$ cat src/rtl/truco_series_scoreboard.sv
// N-team Truco series scoreboard: per-hand scoring up to TARGET, game counting,
// runtime best-of series detection and saturating per-team series-win records.
module truco_series_scoreboard #(
  parameter int unsigned N_TEAMS = 2,
  parameter int unsigned PTS_W   = 4,
  parameter int unsigned TARGET  = 12,
  parameter int unsigned REC_W   = 3,
  localparam int unsigned TEAM_W = (N_TEAMS > 2) ? $clog2(N_TEAMS) : 1
) (
  input  logic                       i_clk,
  input  logic                       i_clr,
  input  logic                       i_clr_rec,
  input  logic                       i_win,
  input  logic [TEAM_W-1:0]          i_win_team,
  input  logic [3:0]                 i_pts,
  input  logic [1:0]                 i_best_of,
  input  logic                       i_new_series,
  output logic [N_TEAMS*PTS_W-1:0]   o_score,
  output logic [N_TEAMS*3-1:0]       o_games,
  output logic [N_TEAMS*REC_W-1:0]   o_rec,
  output logic                       o_game_end,
  output logic                       o_series_end,
  output logic [TEAM_W-1:0]          o_winner
);

  // Sum is wide enough for a full score plus the largest hand value.
  localparam int unsigned SUM_W = (PTS_W >= 4) ? PTS_W + 1 : 5;
  localparam logic [SUM_W-1:0]  TargetS = SUM_W'(TARGET);
  localparam logic [TEAM_W:0]   NTeamsW = (TEAM_W + 1)'(N_TEAMS);

  typedef enum logic [1:0] {StPlay, StGameOver, StSeriesOver} state_e;

  state_e                                r_state, w_state_d;
  logic [N_TEAMS-1:0][PTS_W-1:0]         r_score, w_score_d;
  logic [N_TEAMS-1:0][2:0]               r_games, w_games_d;
  logic [N_TEAMS-1:0][REC_W-1:0]         r_rec, w_rec_d;
  logic [TEAM_W-1:0]                     r_winner, w_winner_d;
  logic [1:0]                            r_mode, w_mode_d;

  logic             w_accept;
  logic [SUM_W-1:0] w_sum;
  logic [SUM_W-1:0] w_sat;
  logic [2:0]       w_games_inc;
  logic [2:0]       w_required;
  logic [REC_W-1:0] w_rec_inc;

  always_comb begin
    w_state_d  = r_state;
    w_score_d  = r_score;
    w_games_d  = r_games;
    w_rec_d    = r_rec;
    w_winner_d = r_winner;
    w_mode_d   = r_mode;

    w_accept    = i_win && ({1'b0, i_win_team} < NTeamsW) && (i_pts != 4'd0);
    w_sum       = SUM_W'(r_score[i_win_team]) + SUM_W'(i_pts);
    w_sat       = (w_sum > TargetS) ? TargetS : w_sum;
    w_games_inc = (r_games[r_winner] == 3'd7) ? 3'd7 : r_games[r_winner] + 3'd1;
    w_required  = {1'b0, r_mode} + 3'd1;
    w_rec_inc   = (r_rec[r_winner] == '1) ? r_rec[r_winner] : r_rec[r_winner] + REC_W'(1);

    unique case (r_state)
      StPlay: begin
        if (w_accept) begin
          w_score_d[i_win_team] = w_sat[PTS_W-1:0];
          if (w_sat == TargetS) begin
            w_state_d  = StGameOver;
            w_winner_d = i_win_team;
          end
        end
      end
      StGameOver: begin
        w_score_d          = '0;
        w_games_d[r_winner] = w_games_inc;
        if (w_games_inc == w_required) begin
          w_rec_d[r_winner] = w_rec_inc;
          w_state_d         = StSeriesOver;
        end else begin
          w_state_d = StPlay;
        end
      end
      StSeriesOver: begin
        if (i_new_series) begin
          w_games_d = '0;
          w_mode_d  = i_best_of;
          w_state_d = StPlay;
        end
      end
      default: w_state_d = StPlay;
    endcase

    // Record clear overrides any increment made this cycle.
    if (i_clr_rec) begin
      w_rec_d = '0;
    end
  end

  always_ff @(posedge i_clk) begin
    if (i_clr) begin
      r_state  <= StPlay;
      r_score  <= '0;
      r_games  <= '0;
      r_rec    <= '0;
      r_winner <= '0;
      r_mode   <= i_best_of;
    end else begin
      r_state  <= w_state_d;
      r_score  <= w_score_d;
      r_games  <= w_games_d;
      r_rec    <= w_rec_d;
      r_winner <= w_winner_d;
      r_mode   <= w_mode_d;
    end
  end

  assign o_score      = r_score;
  assign o_games      = r_games;
  assign o_rec        = r_rec;
  assign o_winner     = r_winner;
  assign o_game_end   = (r_state == StGameOver);
  assign o_series_end = (r_state == StSeriesOver);

endmodule

$ cat config.mk
export PLATFORM = ihp-sg13g2
export DESIGN_NAME = truco_series_scoreboard
export DESIGN_NICKNAME = d
export VERILOG_FILES = /design/src/rtl/truco_series_scoreboard.sv
export SDC_FILE = /design/constraint.sdc
export NUM_CORES = 1
export LEC_CHECK = 0
export BUFFER_PORTS_ARGS = -buffer_cell sg13g2_buf_2
export CAP_MARGIN = 20
export CORE_ASPECT_RATIO = 1.2
export CORE_MARGIN = 30
export CORE_UTILIZATION = 50
export CTS_BUF_LIST = sg13g2_buf_8
export CTS_CLUSTER_SIZE = 6
export DETAILED_ROUTE_END_ITERATION = 6
export GPL_TIMING_DRIVEN = 0
export HOLD_SLACK_MARGIN = 0.12
export PLACE_DENSITY = 0.74
export SLEW_MARGIN = 20
export SYNTH_ARGS = -nofsm -noshare
export SYNTH_HDL_FRONTEND = slang
export SYNTH_SLANG_ARGS = --single-unit
$ cat constraint.sdc
create_clock -name i_clk -period 1.5 [get_ports i_clk]
set_input_delay 0.375 -clock i_clk [delete_from_list [all_inputs] [get_ports i_clk]]
set_output_delay 0.375 -clock i_clk [all_outputs]
set_load 0.05 [all_outputs]
==> qor.csv, run 1 <==
metric,value,unit
ir_drop,5000,µV
wl_metal3,2.37,mm
ant_nets,0,
final_hold_viol_count,0,
final_cell_mix,"34 x buf_2, 25 x dfrbpq_1, 25 x tiehi",
drv_fanout,0,
final_max_slew_viol_count,0,
yosys.area_share.simple,28.4,%
place_ws,-0.200,ns
num_io_pins,35,
antenna_found_initial,0,
fmax,688,MHz
synthXorXnorAreaFrac,2.94,%
grt_overflow,0,
numCtsBuffers,5,
wl_metal2,3.34,mm
yosysSeqAreaShare,41.3,%
synth_mux_area_share,6.36,%
power_leakage,149,nW
clk_pin_slew,0.03,ns
place_area,3470,µm²
cts.sinks,25,
worst_pin_slew,0.211,ns
fin_nets,281,
tritoncts,built,
synth.cell_area,2970,µm²
gp_congestion,0.488,
dieArea,18800,µm²
die_h,144,µm
grt_max_degree,9,
p_per_area,457,nW/µm²
finalCriticalPeriod,1.45,ns
initial_core_util,51.3,%
crit_path_start_kind,input pin,
drt_iter0_drc,85,
num_antenna_cells,0,
crit_fanout,8,
coreArea,5790,µm²
synth.distinct_cells,33,
drcViolationCount,0,
ys.flop_type,dfrbpq_1,
track_usage,4.16,%
yosysWarnings,1,
firstDrtPassIters,4,
fin_crit_sh,96.9,%
setup_viol,0,
port_buffers,32,
wl_metal4,100,µm
grt_pass1_wl,9.08,mm
max_cap_viol_count,0,
instances_no_fill,270,
whs_path_depth,2,
stdcell_area,3640,µm²
relSlewSlack,91.6,%
fillers,322,
reg2reg_depth,7,
rows,22,
placed_cells,259,
synth_compound_area_share,14.4,%
root_buffer,buf_8,
finalClockSkew,0.00280,ns
crit_arrival,1.47,ns
syn2layout_area_growth,22.8,%
taps,0,
path_class,in2reg,
drive_gt1_share,20.4,%
final_common_cell,buf_2,
grt_pass1_vias,1485,
fin_ws,0.0465,ns
postCtsHoldBufs,0,
synthCells,198,
synth.avg_cell_area,15.0,µm²
htree_levels,2,
vias,1512,
clock_path_buffers,2,
required,1.51,ns
wl_per_cell,21.5,µm
rrSetupSlack,0.20,ns
ys_ff_latch,25,
hp-class,reg2reg,
end_kind,register,
hpwl,4.69,mm
status,completed,
via_per_inst,5.60,
top_layer,Metal5,
wirelength,5.81,mm
synth_comb_area_leader,simple AND/OR/NAND/NOR gates,
die_w,130,µm
worstSkewPairLatency,0.14,ns
area by class of cell:
| class | instances | area (µm²) | area share [%] |
|---|---|---|---|
| Sequential cell | 25 | 1220 | 33.6 |
| Buffer | 9 | 109 | 2.99 |
| Clock buffer | 5 | 118 | 3.24 |
| Timing Repair Buffer | 40 | 356 | 9.77 |
| Tie cell | 25 | 181 | 4.98 |
| Clock inverter | 3 | 16.3 | 0.448 |
| Multi-Input combinational cell | 148 | 1550 | 42.7 |
| Inverter | 15 | 81.6 | 2.24 |
worst max-delay path, cell delays in order:
cell and delay (ns):
buf_2 0.09, buf_8 0.09, buf_4 0.11, mux2_2 0.22
nor4_2 0.14, or3_1 0.13, buf_2 0.10, nand4_1 0.12
a22oi_1 0.10
Yosys cell counts, drive strengths merged, types with 4 or more instances:
library cell	n	share of area, %
nor3	9	3.0
a221oi	4	2.0
a22oi	7	2.6
nand4	6	2.2
nand3	13	4.0
buf	9	3.7
mux2	10	6.4
nor2	15	3.9
a21oi	14	4.3
inv	15	2.8
nand2b	6	1.8
nand2	13	3.2
o21ai	14	4.3
dfrbpq	25	41
nor2b	11	3.7
or2	4	1.2
nor4	5	2.2
xor2	4	2.0
state kept, by name, summed over array words and instances, names as in the netlist:
name	count
r_state	2
o_games	6
o_score	8
o_winner	1
o_rec	6
r_mode	2
cells by family after synthesis:
kind of cell           after synthesis
buffers and inverters               24
AO/OA/AOI/OAI                       42
multiplexers                        10
AND/OR/NAND/NOR                     90
other                                1
XOR/XNOR                             6
flip-flops                          25
per-layer routing:
layer / track usage [%] / up-vias
Metal5: 0 / -
Metal3: 6.09 / 26
Metal1: - / 831
Metal2: 11.2 / 653
Metal4: 0 / 2
per-stage QoR:
| stage | TNS, ns | utilization, % | power, mW | hold slack (ns) |
|---|---|---|---|---|
| final | 0 | 62.9 | 1.67 | 0.318 |
| after floorplan | 0 | - | 1.18 | 0.309 |
| after global routing | -0.00296 | 62.9 | 1.72 | 0.339 |
| after CTS | 0 | 62.3 | 1.67 | 0.317 |
| after detailed placement | -0.980 | 59.9 | 1.25 | 0.308 |
| after global placement | -0.00941 | 59.3 | 1.25 | 0.307 |
power by group:
group          internal, mW  total [mW]  switching (mW)
logic                 0.107       0.275           0.168
registers             0.949       0.977          0.0275
clock network         0.252       0.414           0.161
total                  1.31        1.67           0.357
what timing repair did:
item                                    in CTS  in global routing
endpoints found under the setup margin       2                  4
resized for setup                            1                  2
setup buffers                                0                  3
pin swaps                                    0                  3
path summary, 6_finish.rpt:
path                         startpoint                       to
setup / recovery             i_win_team  o_score[4]$_SDFFE_PP0P_
hold / removal    o_rec[1]$_SDFFE_PP0P_    o_rec[1]$_SDFFE_PP0P_
setup reg to reg  o_winner$_SDFFE_PP0P_    o_rec[4]$_SDFFE_PP0P_
hold reg to reg   o_rec[1]$_SDFFE_PP0P_    o_rec[1]$_SDFFE_PP0P_
Note: power is estimated with default switching activity, not from simulation.
==> inputs of run 2 (changes only) <==
SETUP_SLACK_MARGIN = 0.3   (was default)
==> qor.csv, run 2 (same netlist as run 1, synthesis figures left out) <==
metric,value,unit,change
finalCriticalPeriod,1.33,ns,-0.120 ns
taps,0,,unchanged
cts.sinks,25,,unchanged
place_ws,-0.217,ns,-0.0179 ns
wl_metal2,3.95,mm,+18%
setup_viol,0,,unchanged
power.share.switching,22.2,%,+0.77 points
reg2reg_depth,8,,+1
finalClockSkew,0.00264,ns,-0.000153 ns
initial_core_util,51.3,%,unchanged
power_leakage,135,nW,-9.7%
dieArea,18800,µm²,unchanged
setup_tns,0,ns,unchanged
reg2reg_from,o_winner$_SDFFE_PP0P_,,
grt_max_degree,9,,unchanged
status,completed,,
crit_fanout,6,,-2
max_cap_viol_count,0,,unchanged
final_common_cell,buf_1,,
ant_nets,0,,unchanged
rrSetupSlack,0.24,ns,+0.04 ns
drive_gt1_share,25.0,%,+4.6 points
final_max_slew_viol_count,0,,unchanged
num_antenna_cells,0,,unchanged
via_per_inst,5.67,,+1.3%
fillers,261,,-19%
worstSkewPairLatency,0.14,ns,about the same
clk_pin_slew,0.03,ns,about the same
p_per_area,422,nW/µm²,-7.8%
numCtsBuffers,5,,unchanged
rows,22,,unchanged
crit_path_frequent_cell,buf_16,,
p_sw,0.387,mW,+8.4%
ir_drop,2950,µV,-41%
seqCellArea,1230,µm²,+0.59%
final_cell_mix,"35 x buf_1, 33 x buf_2, 25 x tiehi",,
max_stage_delay,0.19,ns,-0.03 ns
crit_path_start_kind,input pin,,
die_w,130,µm,unchanged
combPwrFrac,19.6,%,+3.1 points
wl_metal3,2.72,mm,+15%
power_frac_seq,56.2,%,-2.5 points
coreArea,5790,µm²,unchanged
path_cells,buf_16 -> buf_16 -> buf_16 -> nor3_2 -> buf_2 -> nor4_2 -> or3_1 -> buf_8 -> nand4_1 -> nand3_1,,
tritoncts,built,,
drv_fanout,0,,unchanged
track_usage,4.62,%,+0.45 points
fin_nets,311,,+11%
die_h,144,µm,unchanged
largest_reg_flops,8,,unchanged
fin_crit_sh,88.9,%,-8.0 points
wirelength,6.88,mm,+18%
wl_metal4,215,µm,+110%
end_kind,register,,
crit_arrival,1.35,ns,-0.12 ns
clkPwrFrac,24.2,%,-0.6 points
grt_pass1_vias,1609,,+8.4%
cp_slowest_cell,nor3_2,,
min-delay-start,o_games[1]$_SDFFE_PP0P_,,
p_int,1.36,mW,+3.7%
hp-class,reg2reg,,
port_buffers,32,,unchanged
post-route-util,71.4,%,+8.5 points
fin_ws,0.166,ns,+0.120 ns
syn2layout_area_growth,39.4,%,
root_buffer,buf_8,,
antenna_found_initial,0,,unchanged
hpwl,4.76,mm,+1.5%
num_io_pins,35,,unchanged
htree_levels,2,,unchanged
r2r_end,o_rec[1]$_SDFFE_PP0P_,,
multiInputGateArea,1610,µm²,+3.9%
path_class,in2reg,,
clock_path_buffers,2,,unchanged
wl_per_cell,22.9,µm,+6.6%
whs_path_depth,2,,unchanged
drt_iter0_drc,101,,+19%
grt_overflow,0,,unchanged
relSlewSlack,91.7,%,about the same
worst_pin_slew,0.209,ns,-0.00208 ns
firstDrtPassIters,4,,unchanged
grt_pass1_wl,10.1,mm,+11%
fmax,750,MHz,+9.0%
gp_congestion,0.483,,-1.1%
rsz0062_at_grt,true,,
holdPathEnd,o_games[1]$_SDFFE_PP0P_,,
vias,1702,,+13%
drcViolationCount,0,,unchanged
final_hold_viol_count,0,,unchanged
required,1.52,ns,about the same
==> run 2: repair_timing <==
| item | in CTS | in global routing |
|---|---|---|
| gates cloned | 0 | 0 |
| setup buffers | 20 | 13 |
| setup endpoints to repair | 14 | 16 |
| hold buffers | 0 | 0 |
| gates resized for setup | 16 | 15 |
| pin swaps | 22 | 21 |
| hold endpoints to repair | 0 | 0 |
==> run 2: layout make-up <==
type | instances | share of cell area [%]
Buffer | 9 | 3.51
Inverter | 15 | 1.97
Tie cell | 25 | 4.39
Clock buffer | 5 | 2.85
Timing Repair Buffer | 70 | 18.0
Sequential cell | 25 | 29.8
Clock inverter | 3 | 0.395
Multi-Input combinational cell | 148 | 39.1
==> run 2: worst max path at each step <==
stage | start | end | slack [ns] | cells after the start
after floorplan | o_winner$_SDFFE_PP0P_ | o_rec[3]$_SDFFE_PP0P_ | 0.22 | 7
after global placement | i_pts[1] | o_winner$_SDFFE_PP0P_ | -0.02 | 7
after detailed placement | i_win_team | o_winner$_SDFFE_PP0P_ | -0.22 | 8
after CTS | i_win_team | o_score[5]$_SDFFE_PP0P_ | 0.21 | 9
after global routing | i_win_team | o_score[6]$_SDFFE_PP0P_ | 0.11 | 9
final | i_win_team | o_score[0]$_SDFFE_PP0P_ | 0.17 | 10
==> run 2: critical path, delay by kind of cell <==
family / cells / cell delay (ns)
buffers and inverters: 5 / 0.44
AND/OR/NAND/NOR: 5 / 0.53
==> run 2: per-layer routing <==
metal / track usage [%] / share of wire [%] / vias up
Metal2: 12.6 / 57 / 753
Metal5: 0 / 0 / -
Metal4: 0 / 3.1 / 0
Metal3: 6.58 / 39 / 53
Metal1: - / - / 896
==> run 2: power groups by stage <==
stage	logic (mW)	clock network (mW)	registers (mW)
after detailed placement	0.272	0	0.987
after CTS	0.311	0.431	0.979
after floorplan	0.158	0	1.03
after global placement	0.268	0	0.987
final	0.341	0.422	0.980
after global routing	0.364	0.449	0.982
==> run 2: metrics by stage <==
stage | instance area (µm²) | total power [mW] | std cells | hold WS, ns
6_report | 4140 | 1.74 | 300 | 0.316
5_1_grt | 4140 | 1.80 | 300 | 0.344
4_1_cts | 3940 | 1.72 | 287 | 0.318
3_5_place_dp | 3490 | 1.26 | 259 | 0.306
3_3_place_gp | 3450 | 1.26 | 254 | 0.304
2_1_floorplan | 3160 | 1.18 | 222 | 0.309
==> inputs of run 3 (changes only) <==
clock period = 1.43 ns   (was 1.5 ns; I/O delays follow)
==> qor.csv, run 3 (same netlist as run 1, synthesis figures left out) <==
metric,value,unit,change
coreArea,5790,µm²,unchanged
ir_drop,4820,µV,+63%
relSlewSlack,93.6,%,+1.9 points
cts.sinks,25,,unchanged
wl_per_cell,22.5,µm,-2.0%
grt_max_degree,9,,unchanged
gp_congestion,0.499,,+3.5%
taps,0,,unchanged
grt_pass1_wl,10.2,mm,+1.2%
fmax,774,MHz,
drcViolationCount,0,,unchanged
grt_overflow,0,,unchanged
power_frac_seq,57.1,%,+0.9 points
final_hold_viol_count,0,,unchanged
track_usage,4.75,%,+0.13 points
place_ws,-0.237,ns,-0.0198 ns
rows,22,,unchanged
fin_crit_sh,90.4,%,
status,completed,,
placed_cells,259,,unchanged
wirelength,6.59,mm,-4.3%
path_class,in2reg,,
wl_metal2,3.79,mm,-4.0%
root_buffer,buf_8,,
die_h,144,µm,unchanged
drv_fanout,0,,unchanged
rsz0062_at_grt,true,,
combPwrFrac,18.9,%,-0.7 points
holdPathEnd,o_rec[1]$_SDFFE_PP0P_,,
fin_nets,304,,-2.3%
fin_ws,0.138,ns,-0.0287 ns
reg2reg_from,o_winner$_SDFFE_PP0P_,,
setup_viol,0,,unchanged
htree_levels,2,,unchanged
whs_path_depth,2,,unchanged
crit_arrival,1.31,ns,-0.04 ns
initial_core_util,51.3,%,unchanged
ant_nets,0,,unchanged
postCtsHoldBufs,0,,unchanged
grt_pass1_vias,1623,,+0.87%
hpwl,4.64,mm,-2.6%
numCtsBuffers,5,,unchanged
hp-class,reg2reg,,
syn2layout_area_growth,36.8,%,
end_kind,register,,
final_cell_mix,"36 x buf_2, 26 x buf_1, 25 x tiehi",,
p_per_area,446,nW/µm²,+5.7%
p_int,1.41,mW,+4.3%
port_buffers,32,,unchanged
clock_path_buffers,2,,unchanged
drive_gt1_share,27.3,%,+2.3 points
worst_pin_slew,0.161,ns,-0.0477 ns
crit_fanout,6,,unchanged
vias,1657,,-2.6%
p_sw,0.393,mW,+1.7%
final_max_slew_viol_count,0,,unchanged
clkPwrFrac,24.0,%,-0.2 points
power.share.switching,21.8,%,-0.44 points
via_per_inst,5.66,,-0.32%
finalCriticalPeriod,1.29,ns,
num_io_pins,35,,unchanged
die_w,130,µm,unchanged
crit_path_start_kind,input pin,,
final_common_cell,buf_2,,
r2r_end,o_rec[0]$_SDFFE_PP0P_,,
required,1.45,ns,-0.07 ns
worstSkewPairLatency,0.14,ns,about the same
min-delay-start,o_rec[1]$_SDFFE_PP0P_,,
tritoncts,built,,
rrSetupSlack,0.20,ns,-0.04 ns
drt_iter0_drc,149,,+48%
reg2reg_depth,9,,+1
post-route-util,70.1,%,-1.3 points
finalClockSkew,0.00304,ns,+0.000403 ns
antenna_found_initial,0,,unchanged
largest_reg_flops,8,,unchanged
instances_no_fill,293,,-2.3%
power_leakage,135,nW,-0.25%
max_cap_viol_count,0,,unchanged
firstDrtPassIters,4,,unchanged
wl_metal3,2.59,mm,-4.6%
clk_pin_slew,0.03,ns,about the same
num_antenna_cells,0,,unchanged
wl_metal4,199,µm,-7.4%
dieArea,18800,µm²,unchanged
run 3: layout make-up:
cell class	instances	area, µm²
timing repair buffer	63	660
buffer	9	147
clock buffer	5	118
fill	288	1730
inverter	15	83.5
sequential	25	1230
multi-input combinational	148	1620
tie	25	181
clock inverter	3	16.3
run 3: critical path, stage by stage:
cell      delay, ns
buf_16         0.06
buf_16         0.07
buf_16         0.07
or3_1          0.18
a221oi_1       0.16
or3_1          0.14
buf_8          0.09
nand4_1        0.09
a22oi_1        0.09
run 3: what timing repair did:
| item | 4_1_cts | 5_1_grt |
|---|---|---|
| setup buffers | 20 | 6 |
| pin swaps | 17 | 15 |
| endpoints found under the setup margin | 16 | 16 |
| resized for setup | 21 | 8 |
run 3: layer usage:
metal	global-route usage [%]	vias up	share of wire, %
Metal1	-	879	-
Metal2	12.8	731	58
Metal3	6.86	47	39
Metal4	0	0	3.0
Metal5	0	-	0
run 3: stage by stage:
stage / setup TNS, ns / power, mW / hold WS, ns / area, µm²
global placement: -0.108 / 1.32 / 0.303 / 3460
global route: 0 / 1.87 / 0.332 / 4060
floorplan: 0 / 1.25 / 0.309 / 3170
finish: 0 / 1.81 / 0.313 / 4060
detailed placement: -1.55 / 1.33 / 0.310 / 3500
CTS: 0 / 1.81 / 0.318 / 3960
run 3: power groups by stage:
| stage | logic, mW | registers, mW | clock network (mW) |
|---|---|---|---|
| after floorplan | 0.166 | 1.08 | 0 |
| after global placement | 0.281 | 1.04 | 0 |
| after detailed placement | 0.286 | 1.04 | 0 |
| after CTS | 0.329 | 1.03 | 0.445 |
| after global routing | 0.370 | 1.04 | 0.468 |
| final | 0.342 | 1.03 | 0.434 |
run 3: worst max-delay path by stage:
stage                                startpoint                      end  slack (ns)
after global placement                 i_pts[1]    o_winner$_SDFFE_PP0P_       -0.06
after detailed placement             i_win_team    o_winner$_SDFFE_PP0P_       -0.24
after global routing                 i_win_team  r_state[0]$_SDFFE_PP0P_        0.07
final                                i_win_team  o_score[4]$_SDFFE_PP0P_        0.14
after floorplan           o_winner$_SDFFE_PP0P_    o_rec[3]$_SDFFE_PP0P_        0.15
after CTS                              i_pts[0]    o_winner$_SDFFE_PP0P_        0.16
